$ cat config.mk
export PLATFORM = asap7
export DESIGN_NAME = multicycle_control
export DESIGN_NICKNAME = d
export VERILOG_FILES = /design/src/rtl/mips_pkg.sv /design/src/rtl/multicycle_control_alu_decoder.sv /design/src/rtl/multicycle_control.sv
export SDC_FILE = /design/constraint.sdc
export NUM_CORES = 1
export LEC_CHECK = 0
export ABC_AREA = 0
export BUFFER_PORTS_ARGS = -buffer_cell BUFx2_ASAP7_75t_R
export CAP_MARGIN = 20
export CORE_MARGIN = 1
export CORE_UTILIZATION = 55
export CORNER = TC
export DETAILED_ROUTE_END_ITERATION = 8
export PLACE_DENSITY = 0.82
export SLEW_MARGIN = 20
export SYNTH_ARGS = -nofsm -noshare
export SYNTH_HDL_FRONTEND = slang
export SYNTH_SLANG_ARGS = --single-unit
export TNS_END_PERCENT = 30
$ cat constraint.sdc
# times in ps, capacitances in fF
create_clock -name clk -period 350 [get_ports clk]
set_input_delay 35 -clock clk [delete_from_list [all_inputs] [get_ports clk]]
set_output_delay 35 -clock clk [all_outputs]
set_load 1 [all_outputs]
$ cat src/rtl/mips_pkg.sv
// ---------------------------------------------------------------------------
// mips_pkg
// Shared definitions for the multi-cycle MIPS sequencing controller:
//   - opcode / funct field values of the supported instruction subset
//   - 4-bit ALU control codes driven to the datapath ALU
//   - controller state encoding (4-bit, codes 12..15 unused)
//   - ALU operand-B and PC-source mux encodings
//   - alu_op selector used between the FSM and the ALU decoder
// ---------------------------------------------------------------------------
package mips_pkg;

    // Opcodes (Instr[31:26])
    localparam logic [5:0] OP_RTYPE = 6'b000000;
    localparam logic [5:0] OP_J     = 6'b000010;
    localparam logic [5:0] OP_BEQ   = 6'b000100;
    localparam logic [5:0] OP_BNE   = 6'b000101;
    localparam logic [5:0] OP_ADDI  = 6'b001000;
    localparam logic [5:0] OP_SLTI  = 6'b001010;
    localparam logic [5:0] OP_ANDI  = 6'b001100;
    localparam logic [5:0] OP_ORI   = 6'b001101;
    localparam logic [5:0] OP_LW    = 6'b100011;
    localparam logic [5:0] OP_SW    = 6'b101011;

    // R-type funct codes (Instr[5:0])
    localparam logic [5:0] FN_ADD = 6'b100000;
    localparam logic [5:0] FN_SUB = 6'b100010;
    localparam logic [5:0] FN_AND = 6'b100100;
    localparam logic [5:0] FN_OR  = 6'b100101;
    localparam logic [5:0] FN_NOR = 6'b100111;
    localparam logic [5:0] FN_SLT = 6'b101010;

    // ALU control codes
    localparam logic [3:0] ALU_AND = 4'b0000;
    localparam logic [3:0] ALU_OR  = 4'b0001;
    localparam logic [3:0] ALU_ADD = 4'b0010;
    localparam logic [3:0] ALU_SUB = 4'b0110;
    localparam logic [3:0] ALU_SLT = 4'b0111;
    localparam logic [3:0] ALU_NOR = 4'b1100;

    // ALU operand-B select
    localparam logic [1:0] SRCB_REG   = 2'b00;
    localparam logic [1:0] SRCB_FOUR  = 2'b01;
    localparam logic [1:0] SRCB_IMM   = 2'b10;
    localparam logic [1:0] SRCB_BROFF = 2'b11;

    // PC source select
    localparam logic [1:0] PCSRC_ALU    = 2'b00;
    localparam logic [1:0] PCSRC_ALUOUT = 2'b01;
    localparam logic [1:0] PCSRC_JUMP   = 2'b10;

    // Controller states
    typedef enum logic [3:0] {
        S_FETCH   = 4'd0,
        S_DECODE  = 4'd1,
        S_MEMADR  = 4'd2,
        S_MEMRD   = 4'd3,
        S_MEMWB   = 4'd4,
        S_MEMWR   = 4'd5,
        S_EXEC    = 4'd6,
        S_ALUWB   = 4'd7,
        S_BRANCH  = 4'd8,
        S_IMMEXEC = 4'd9,
        S_IMMWB   = 4'd10,
        S_JUMP    = 4'd11
    } state_t;

    // How the ALU decoder should pick the ALU operation
    typedef enum logic [1:0] {
        ALUOP_ADD   = 2'b00,
        ALUOP_SUB   = 2'b01,
        ALUOP_FUNCT = 2'b10,
        ALUOP_IMM   = 2'b11
    } alu_op_t;

    // andi/ori take a zero-extended immediate; everything else sign-extends
    function automatic logic imm_zero_ext(input logic [5:0] op);
        return (op == OP_ANDI) || (op == OP_ORI);
    endfunction

endpackage

$ cat src/rtl/multicycle_control_alu_decoder.sv
// ---------------------------------------------------------------------------
// alu_decoder
// Combinational map from the FSM's alu_op request to the 4-bit ALU control.
//   i_alu_op        add / sub / use funct / use immediate opcode
//   i_funct         R-type funct field
//   i_op            opcode (selects the immediate-class operation)
//   o_alu_control   ALU operation code
//   o_illegal_funct funct not supported (meaningful only for ALUOP_FUNCT)
// ---------------------------------------------------------------------------
module alu_decoder
    import mips_pkg::*;
(
    input  alu_op_t    i_alu_op,
    input  logic [5:0] i_funct,
    input  logic [5:0] i_op,
    output logic [3:0] o_alu_control,
    output logic       o_illegal_funct
);

    always_comb begin
        o_alu_control   = ALU_ADD;
        o_illegal_funct = 1'b0;
        case (i_alu_op)
            ALUOP_ADD: o_alu_control = ALU_ADD;
            ALUOP_SUB: o_alu_control = ALU_SUB;
            ALUOP_FUNCT: begin
                case (i_funct)
                    FN_ADD:  o_alu_control = ALU_ADD;
                    FN_SUB:  o_alu_control = ALU_SUB;
                    FN_AND:  o_alu_control = ALU_AND;
                    FN_OR:   o_alu_control = ALU_OR;
                    FN_SLT:  o_alu_control = ALU_SLT;
                    FN_NOR:  o_alu_control = ALU_NOR;
                    default: o_illegal_funct = 1'b1;
                endcase
            end
            ALUOP_IMM: begin
                case (i_op)
                    OP_ANDI: o_alu_control = ALU_AND;
                    OP_ORI:  o_alu_control = ALU_OR;
                    OP_SLTI: o_alu_control = ALU_SLT;
                    default: o_alu_control = ALU_ADD;  // addi
                endcase
            end
            default: o_alu_control = ALU_ADD;
        endcase
    end

endmodule

$ cat src/rtl/multicycle_control.sv
// ---------------------------------------------------------------------------
// multicycle_control
// Moore sequencing controller for the shared-memory multi-cycle MIPS core.
// One micro-step per clock; stalls in FETCH/MEMRD/MEMWR until mem_ready and
// counts retired instructions.
//   clk, rst        clock, synchronous active-low reset
//   op, funct       instruction fields from the instruction register
//   zero            ALU zero flag (branch qualification)
//   mem_ready       memory finished the current access this cycle
//   mem_req/iord/mem_write/ir_write/pc_en      memory and PC strobes
//   reg_dst/mem_to_reg/reg_write               register-file write-back
//   alu_src_a/alu_src_b/ext_zero/alu_control   ALU operand/operation select
//   pc_src          next-PC source
//   illegal         one-cycle pulse on unsupported opcode/funct
//   instr_count     retired-instruction counter, wraps silently
// ---------------------------------------------------------------------------
module multicycle_control
    import mips_pkg::*;
#(
    parameter int COUNT_W = 32
) (
    input  logic               clk,
    input  logic               rst,
    input  logic [5:0]         op,
    input  logic [5:0]         funct,
    input  logic               zero,
    input  logic               mem_ready,
    output logic               mem_req,
    output logic               iord,
    output logic               mem_write,
    output logic               ir_write,
    output logic               pc_en,
    output logic               reg_dst,
    output logic               mem_to_reg,
    output logic               reg_write,
    output logic               alu_src_a,
    output logic [1:0]         alu_src_b,
    output logic               ext_zero,
    output logic [1:0]         pc_src,
    output logic [3:0]         alu_control,
    output logic               illegal,
    output logic [COUNT_W-1:0] instr_count
);

    state_t               r_state;
    state_t               w_next;
    logic [COUNT_W-1:0]   r_count;
    logic                 w_retire;
    alu_op_t              w_alu_op;
    logic                 w_illegal_funct;

    // Raw decoded strobes before the reset override
    logic w_mem_req, w_mem_write, w_ir_write, w_pc_en, w_reg_write, w_illegal;

    alu_decoder u_alu_decoder (
        .i_alu_op        (w_alu_op),
        .i_funct         (funct),
        .i_op            (op),
        .o_alu_control   (alu_control),
        .o_illegal_funct (w_illegal_funct)
    );

    // State register and retirement counter
    always_ff @(posedge clk) begin
        if (!rst) begin
            r_state <= S_FETCH;
            r_count <= '0;
        end else begin
            r_state <= w_next;
            if (w_retire)
                r_count <= r_count + COUNT_W'(1);
        end
    end

    // Next state and Moore outputs
    always_comb begin
        w_next      = r_state;
        w_retire    = 1'b0;
        w_alu_op    = ALUOP_ADD;
        w_mem_req   = 1'b0;
        w_mem_write = 1'b0;
        w_ir_write  = 1'b0;
        w_pc_en     = 1'b0;
        w_reg_write = 1'b0;
        w_illegal   = 1'b0;
        iord        = 1'b0;
        reg_dst     = 1'b0;
        mem_to_reg  = 1'b0;
        alu_src_a   = 1'b0;
        alu_src_b   = SRCB_REG;
        ext_zero    = 1'b0;
        pc_src      = PCSRC_ALU;

        case (r_state)
            S_FETCH: begin
                // ALU computes PC+4 every cycle; only latch it on completion
                w_mem_req = 1'b1;
                alu_src_b = SRCB_FOUR;
                if (mem_ready) begin
                    w_ir_write = 1'b1;
                    w_pc_en    = 1'b1;
                    w_next     = S_DECODE;
                end
            end
            S_DECODE: begin
                // Speculatively form the branch target into ALUOut
                alu_src_b = SRCB_BROFF;
                case (op)
                    OP_LW, OP_SW:                     w_next = S_MEMADR;
                    OP_RTYPE:                         w_next = S_EXEC;
                    OP_BEQ, OP_BNE:                   w_next = S_BRANCH;
                    OP_ADDI, OP_ANDI, OP_ORI, OP_SLTI: w_next = S_IMMEXEC;
                    OP_J:                             w_next = S_JUMP;
                    default: begin
                        w_illegal = 1'b1;
                        w_next    = S_FETCH;
                    end
                endcase
            end
            S_MEMADR: begin
                alu_src_a = 1'b1;
                alu_src_b = SRCB_IMM;
                w_next    = (op == OP_SW) ? S_MEMWR : S_MEMRD;
            end
            S_MEMRD: begin
                w_mem_req = 1'b1;
                iord      = 1'b1;
                if (mem_ready)
                    w_next = S_MEMWB;
            end
            S_MEMWB: begin
                w_reg_write = 1'b1;
                mem_to_reg  = 1'b1;
                w_retire    = 1'b1;
                w_next      = S_FETCH;
            end
            S_MEMWR: begin
                // Write strobe held for the whole wait; memory commits on ready
                w_mem_req   = 1'b1;
                iord        = 1'b1;
                w_mem_write = 1'b1;
                if (mem_ready) begin
                    w_retire = 1'b1;
                    w_next   = S_FETCH;
                end
            end
            S_EXEC: begin
                alu_src_a = 1'b1;
                w_alu_op  = ALUOP_FUNCT;
                if (w_illegal_funct) begin
                    w_illegal = 1'b1;
                    w_next    = S_FETCH;
                end else begin
                    w_next    = S_ALUWB;
                end
            end
            S_ALUWB: begin
                w_reg_write = 1'b1;
                reg_dst     = 1'b1;
                w_retire    = 1'b1;
                w_next      = S_FETCH;
            end
            S_BRANCH: begin
                alu_src_a = 1'b1;
                w_alu_op  = ALUOP_SUB;
                pc_src    = PCSRC_ALUOUT;
                w_pc_en   = (op == OP_BNE) ? ~zero : zero;
                w_retire  = 1'b1;
                w_next    = S_FETCH;
            end
            S_IMMEXEC: begin
                alu_src_a = 1'b1;
                alu_src_b = SRCB_IMM;
                w_alu_op  = ALUOP_IMM;
                ext_zero  = imm_zero_ext(op);
                w_next    = S_IMMWB;
            end
            S_IMMWB: begin
                w_reg_write = 1'b1;
                w_retire    = 1'b1;
                w_next      = S_FETCH;
            end
            S_JUMP: begin
                pc_src   = PCSRC_JUMP;
                w_pc_en  = 1'b1;
                w_retire = 1'b1;
                w_next   = S_FETCH;
            end
            default: w_next = S_FETCH;
        endcase
    end

    // While in reset the side-effecting strobes are held low regardless of state
    assign mem_req     = rst & w_mem_req;
    assign mem_write   = rst & w_mem_write;
    assign ir_write    = rst & w_ir_write;
    assign pc_en       = rst & w_pc_en;
    assign reg_write   = rst & w_reg_write;
    assign illegal     = rst & w_illegal;
    assign instr_count = r_count;

endmodule
==> results of run 1 <==
-- final cells by class --
cell class | count | area share
multi-input combinational | 209 | 0.5002
inverter | 51 | 0.05295
tap | 58 | 0.03912
sequential | 36 | 0.2428
timing repair buffer | 81 | 0.1444
clock buffer | 8 | 0.02057
-- stage by stage --
stage | setup slack, ps | std cells | cell area (um2) | util | hold WS [ps]
global route | 1.356 | 443 | 43.23 | 0.6908 | 24.05
floorplan | 61.10 | 310 | 35.63 | - | 54.46
global placement | 40.27 | 427 | 41.49 | 0.6631 | 69.46
finish | 11.79 | 443 | 43.23 | 0.6908 | 24.97
CTS | 1.028 | 440 | 42.94 | 0.6862 | 25.37
detailed placement | 37.28 | 427 | 41.49 | 0.6631 | 70.03
-- sequential cells by signal, indices dropped and copies added, names as in the netlist --
register     cells
instr_count     32
r_state          4
-- what timing repair did --
item,CTS,global route
cloned,0,0
setup buffers,5,3
gates resized for setup,3,2
endpoints found under the setup margin,1,1
-- report_power, final --
group | internal [mW] | leakage (nW) | total (mW) | switching [mW]
logic | 0.0896 | 34.6 | 0.176 | 0.0865
registers | 0.133 | 7.89 | 0.139 | 0.00666
clock network | 0.0435 | 1.09 | 0.0839 | 0.0404
total | 0.266 | 43.5 | 0.399 | 0.134
-- worst max-delay path: stages (launching register included) --
cell      delay (ps)
DFFHQNx1          62
BUFx6f            25
AND2x2            25
AND2x2            27
AND3x2            25
OA211x2           38
OR3x1             29
BUFx2             20
-- cell families (layout without fill, tap and decap cells) --
| family | count (synthesis) | after routing | synth area share |
|---|---|---|---|
| compound gates | 54 | 54 | 0.1772 |
| xor+xnor | 14 | 14 | 0.06465 |
| buf+inv | 65 | 140 | 0.09902 |
| flops | 36 | 36 | 0.2946 |
| simple gates | 141 | 141 | 0.3646 |
-- per-layer routing --
layer / global-route usage / vias up / routed length [um]
M1: - / 1208 / -
M2: 0.1755 / 1619 / 259
M3: 0.1829 / 143 / 358
M4: 0.03551 / 33 / 69
M5: 0.02894 / 0 / 26
M6: 0 / 0 / 0
M7: 0 / - / 0
-- layout by cell type (no fill, tap or decap), types with 2 or more instances in the layout --
| master | instances |
|---|---|
| BUFx2 | 71 |
| INVx1 | 47 |
| DFFHQNx1 | 36 |
| AND2x2 | 27 |
| OR3x1 | 25 |
| AND3x1 | 24 |
| OR4x1 | 19 |
| AO21x1 | 17 |
| OAI21x1 | 14 |
| BUFx3 | 13 |
| NAND2x1 | 11 |
| NOR2x1 | 9 |
| XNOR2x2 | 9 |
| AND3x2 | 7 |
| OR2x2 | 7 |
| AND4x1 | 6 |
| OA211x2 | 6 |
| INVx2 | 4 |
| XNOR2x1 | 4 |
| AND5x1 | 3 |
| AO21x2 | 3 |
| AOI21x1 | 2 |
| AO32x1 | 2 |
| AO211x2 | 2 |
| AO221x1 | 2 |
| AOI221x1 | 2 |
| BUFx10 | 2 |
| BUFx6f | 2 |
-- final timing paths --
path                               start                      endpoint  slack [ps]  cells past startpoint
max reg2reg      r_state[0]$_SDFFE_PN0P_   instr_count[6]$_SDFFE_PN0P_          21                      8
max              r_state[3]$_SDFFE_PN0P_                alu_control[2]          12                      7
min reg2reg  instr_count[0]$_SDFFE_PN0P_   instr_count[1]$_SDFFE_PN0P_          68                      2
min                                  rst  instr_count[26]$_SDFFE_PN0P_          25                      2
==> out/metrics.cfg, run 1 <==
[finish]
seqCellArea_um2=10.50
diodes=0
multiInputGateArea_um2=21.62
nets=400
syn_to_final_growth_pct=21.32
nFillCells=379
drive_gt1_frac=0.4104

[clocking]
h-tree-depth=2
clockRootBuffer=BUFx2
clkSlewWorstSetupHoldPaths_ps=36
clock-sinks=36
cts_hold_buffers=0
numCtsBuffers=5
cts_tree=built
clock_latency_ps=53
cts_buffer_depth=2

[power]
peakVddDrop_uv=2873
totalPowerFinal_mw=0.3995
p_per_area_nw_per_um2=9241
p_leak_nw=43.54

[yosys]
seq_area_frac_synth=0.2946
yosys_warnings=1
synthDistinctLibCells=35
synthArstFlopShare=0
syn-cell-area_um2=35.63
ys.flop_type=DFFHQNx1
synth_top_area_frac=0.2946
syn_inst=310
synth_commonest_cells=INVx1, DFFHQNx1, AND2x2, AND3x1, OR3x1
synthTopCellsByArea=DFFHQNx1, AND2x2, AND3x1
synth_most_common_cell=INVx1
yosys_register_bits=36
synth_largest_area_cell=DFFHQNx1
synth.avg_cell_area_um2=0.1149
syn_nets=326

[global_routing]
grt_max_degree=27
grtUsageTotal=0.08723
grt_pass1_vias=2750
grt-ovfl-total=0
grt_pass1_wl_um=1163

[critical_path]
path_max_fanout=6
path_class=reg -> out
arrival_ps=303
cp-end-kind=primary output
cp_data_required_time_ps=315
worstSetupStartpointType=flop

[placement]
place.gp.congestion=0.5428
dp_hpwl_um=558.7
port_buffers=66

[sta]
period_needed_ps=338.2
finalCritPeriodShare=0.9663
rsz0062_at_grt=no
max-slew-margin-rel=0.7021
slew_violations=0
setup_viol=0
skew_ps=5.573
hold_viol=0
worst_pin_slew_ps=95.33
fmax_mhz=2957
fin_setup_tns_ps=0

[floorplanning]
die-width_um=10.05
start_util=0.5694
core_area_um2=62.58
io_pins=67
dieArea_um2=101.0
num_rows=29
fp.dieH_um=10.05

[detailed_routing]
drc_errors=0
ant_nets=0
viasPerCell=6.779
vias=3003
initialDrtViolationCount=69
route.final.wire_length_um=714
dr.pass1.iters=2
wl_per_cell_um=1.612

[outcome]
status=finished clean

[min_path]
hp-class=in -> reg

[flow_run]
drv_cap=0

Power figures use the tool's default switching activity.
==> run 2: changes to the inputs <==
Settings changed: CORE_ASPECT_RATIO from default to 0.6, PLACE_DENSITY 0.82 to 0.9.
==> run 2 against run 1 <==
Cell area shrank 2.1%. Global-route usage up 0.50 points. Fmax up 0.40%. Worst setup slack gained 1.3 ps. Combinational power about the same. Via count is 1.9% higher. Clock power fell by 19%. Clock-buffer cell count down 1. Register-to-register slack gained 3 ps. Core utilization about the same. Critical path type unchanged. Critical endpoint unchanged. Largest cell class unchanged.
==> out/metrics.cfg, run 2 (synthesis gave the netlist of run 1 again) <==
[sta]
finalCritPeriodShare=0.9625
period_needed_ps=336.9
max-slew-margin-rel=0.6997
fin_ws_ps=13.13
worst_pin_slew_ps=96.08
hold_viol=0
slew_violations=0
setup_viol=0
fmax_mhz=2969
fin_setup_tns_ps=0
skew_ps=4.969
rsz0062_at_grt=no
whs_ps=23.39

[placement]
place.gp.congestion=0.5645
postPlaceCellArea_um2=41.09
dp_hpwl_um=587.8
place_inst=413
preCtsSetupSlack_ps=32.21
port_buffers=66

[clocking]
clock-sinks=36
numCtsBuffers=5
clockRootBuffer=BUFx2
clkSlewWorstSetupHoldPaths_ps=35
clock_latency_ps=54
cts_tree=built
cts_buffer_depth=2
h-tree-depth=2
cts_hold_buffers=0

[critical_path]
cp_top_family=simple AND/OR/NAND/NOR gates
cpMostUsedCell=AND2x2
cp-end-kind=primary output
cp_slowest_cell=DFFHQNx1
cp_num_buf_inv=2
path_max_fanout=4
arrival_ps=302
cp_cell_sequence=BUFx6f -> AND2x2 -> AND2x2 -> AND3x2 -> OA211x2 -> OR3x1 -> BUFx2
worstSetupStartpointType=flop
cp_data_required_time_ps=315
slowest_delay_ps=62
path_class=reg -> out

[finish]
diodes=0
final_util=0.6911
drive_gt1_frac=0.4058
final_area_um2=42.34
syn_to_final_growth_pct=18.82
layout_commonest_cell=BUFx2
final_cell_mix=BUFx2, INVx1, DFFHQNx1
largest_register_ffs=32
final_cells=426
nets=397

[global_routing]
gr-usage-m2=0.2320
grt_util_m3=0.1570
grtUsageTotal=0.09223
grt_pass1_vias=2751
m4_usage=0.03764
grt_max_degree=27
busiest_layer=M2
grt-ovfl-total=0
grt_pass1_wl_um=1238

[floorplanning]
start_util=0.5816
dieArea_um2=102.0
die-width_um=12.39
num_rows=22
fp.dieH_um=8.235
io_pins=67
core_area_um2=61.27

[power]
p_per_area_nw_per_um2=9093
totalPowerFinal_mw=0.3850
p_leak_nw=42.56
peakVddDrop_uv=4585

[detailed_routing]
drc_errors=0
dr.pass1.iters=3
viasPerCell=7.185
vias=3061
wl_per_cell_um=1.784
initialDrtViolationCount=82
route.final.wire_length_um=760
ant_nets=0

[min_path]
hp-class=in -> reg

[outcome]
status=finished clean

[flow_run]
drv_cap=0

## run 2: cell types whose count changed in the layout (fill, tap and decap cells not counted)
cell	delta
BUFx3	-3
BUFx4f	+1
BUFx10	-2
INVx3	+1
## run 2: path summary, 6_finish.rpt
kind	end	slack (ps)	cells past startpoint	startpoint
min	instr_count[25]$_SDFFE_PN0P_	23	2	rst
max reg2reg	instr_count[6]$_SDFFE_PN0P_	24	8	r_state[0]$_SDFFE_PN0P_
min reg2reg	instr_count[31]$_SDFFE_PN0P_	68	2	instr_count[31]$_SDFFE_PN0P_
max	alu_control[2]	13	7	r_state[0]$_SDFFE_PN0P_
## run 2: final cells by class
| class | count | area, um2 |
|---|---|---|
| Clock inverter | 1 | 0.07290 |
| Fill cell | 339 | 18.92 |
| Tap cell | 44 | 1.283 |
| Multi-Input combinational cell | 209 | 21.62 |
| Inverter | 51 | 2.289 |
| Clock buffer | 7 | 0.5978 |
| Sequential cell | 36 | 10.50 |
| Timing Repair Buffer | 78 | 5.978 |
## run 2: metal layers
metal / wire length, um / vias up
M4: 108 / 47
M6: 0 / 0
M5: 33 / 0
M1: - / 1200
M3: 320 / 256
M2: 298 / 1558
M7: 0 / -
## run 2: timing repair
| action | in CTS | in global routing |
|---|---|---|
| gates cloned | 0 | 0 |
| resized for setup | 4 | 2 |
| setup buffers | 5 | 0 |
| setup endpoints to repair | 1 | 1 |
## run 2: report_power, final
group / internal (mW) / leakage [nW] / total (mW) / switching [mW]
combinational: 0.0886 / 34.0 / 0.178 / 0.0896
clock: 0.0260 / 0.691 / 0.0683 / 0.0422
sequential: 0.133 / 7.89 / 0.138 / 0.00577
total: 0.247 / 42.6 / 0.385 / 0.138
==> run 3: changes to the inputs <==
Clock period 350 ps to 400 ps, I/O delays scaled along.
==> run 3 against run 2 <==
Flip-flop and latch count stayed put. Critical path depth unchanged. Worst hold slack better by 14 ps. Sequential share of layout area increased by 0.45 points. Combinational power decreased by 22%. Clock-buffer cell count stayed put. Critical endpoint unchanged. Highest routed layer unchanged.
==> out/metrics.cfg, run 3 (synthesis gave the netlist of run 1 again) <==
[outcome]
status=finished clean

[critical_path]
cp_slowest_cell=DFFHQNx2
cp_data_required_time_ps=360
cp-end-kind=primary output
path_class=reg -> out
path_max_fanout=11
cp_cell_sequence=INVx2 -> AND2x2 -> AND2x2 -> AND3x1 -> OA211x2 -> OR3x1 -> BUFx2
arrival_ps=336
cp_top_family=simple AND/OR/NAND/NOR gates
cpMostUsedCell=AND2x2
slowest_delay_ps=84
cp_num_buf_inv=2
worstSetupStartpointType=flop

[sta]
fmax_mhz=2660
whs_ps=37.76
finalCritPeriodShare=0.9398
period_needed_ps=375.9
rsz0062_at_grt=no
fin_setup_tns_ps=0
slew_violations=0
worst_pin_slew_ps=154.1
hold_viol=0
max-slew-margin-rel=0.5185
setup_viol=0
skew_ps=5.227

[placement]
dp_hpwl_um=598.6
place.gp.congestion=0.5612
port_buffers=66

[clocking]
clockRootBuffer=BUFx2
numCtsBuffers=5
clock-sinks=36
clock_latency_ps=53
cts_hold_buffers=0
h-tree-depth=2
clkSlewWorstSetupHoldPaths_ps=32
cts_tree=built
cts_buffer_depth=2

[detailed_routing]
drc_errors=0
initialDrtViolationCount=57
ant_nets=0
vias=3031
viasPerCell=7.234
wl_per_cell_um=1.790
route.final.wire_length_um=750
dr.pass1.iters=3

[floorplanning]
dieArea_um2=102.0
num_rows=22
die-width_um=12.39
fp.dieH_um=8.235
io_pins=67
start_util=0.5816
core_area_um2=61.27

[finish]
layout_commonest_cell=BUFx2
seqCellArea_um2=10.51
final_cell_mix=BUFx2, INVx1, DFFHQNx1
nFillCells=332
drive_gt1_frac=0.3920
multiInputGateArea_um2=21.61
diodes=0
largest_register_ffs=32
syn_to_final_growth_pct=16.86
nets=390

[power]
p_per_area_nw_per_um2=7854
peakVddDrop_uv=3914
p_leak_nw=41.27

[global_routing]
grt_pass1_vias=2770
grt-ovfl-total=0
grtUsageTotal=0.08942
grt_max_degree=45
grt_pass1_wl_um=1195

[flow_run]
drv_cap=0

[min_path]
hp-class=in -> reg

-- run 3: per-stage QoR --
| step | setup WS (ps) | cells | power (mW) | util | cell area (um2) |
|---|---|---|---|---|---|
| after floorplan | 111.1 | 310 | 0.2392 | - | 35.63 |
| after global placement | 59.41 | 411 | 0.2665 | 0.6678 | 40.91 |
| after detailed placement | 52.30 | 411 | 0.2680 | 0.6678 | 40.91 |
| after CTS | 9.146 | 419 | 0.3268 | 0.6794 | 41.63 |
| after global routing | 14.72 | 419 | 0.3364 | 0.6797 | 41.64 |
| final | 24.07 | 419 | 0.3271 | 0.6797 | 41.64 |
-- run 3: power breakdown --
part,internal (mW),switching (mW)
clock,0.0266,0.0361
sequential,0.117,0.00868
combinational,0.0679,0.0713
-- run 3: cell type report --
cell class / count / share of cell area
Sequential cell: 36 / 0.2525
Inverter: 51 / 0.05462
Tap cell: 44 / 0.03081
Clock buffer: 7 / 0.01541
Multi-Input combinational cell: 209 / 0.5189
Clock inverter: 1 / 0.001751
Timing Repair Buffer: 71 / 0.1261
-- run 3: what timing repair did --
action	CTS	global route
setup buffers	0	0
resized for setup	0	1
hold endpoints to repair	0	0
endpoints found under the setup margin	0	1
-- run 3: worst paths after layout --
path	startpoint	endpoint	slack [ps]	depth (start not counted)
setup / recovery	r_state[1]$_SDFFE_PN0P_	alu_control[2]	24	7
hold / removal	mem_ready	r_state[0]$_SDFFE_PN0P_	38	3
setup reg to reg	r_state[3]$_SDFFE_PN0P_	instr_count[6]$_SDFFE_PN0P_	53	7
hold reg to reg	instr_count[22]$_SDFFE_PN0P_	instr_count[22]$_SDFFE_PN0P_	69	2
-- run 3: worst reg2reg max path, stage delays in order (launching register included) --
cell,delay [ps]
DFFHQNx1,80
INVx1,35
AO211x2,32
AO221x1,51
BUFx3,37
OR4x1,50
XNOR2x2,33
AND2x2,19
-- run 3: per-layer routing --
metal / part of all wire / track usage / up-vias / wire (um)
M3: 0.44 / 0.1601 / 233 / 328
M4: 0.13 / 0.03328 / 49 / 95
M6: 0 / 0 / 0 / 0
M2: 0.40 / 0.2211 / 1563 / 298
M7: 0 / 0 / - / 0
M1: - / - / 1186 / -
M5: 0.036 / 0.02461 / 0 / 27
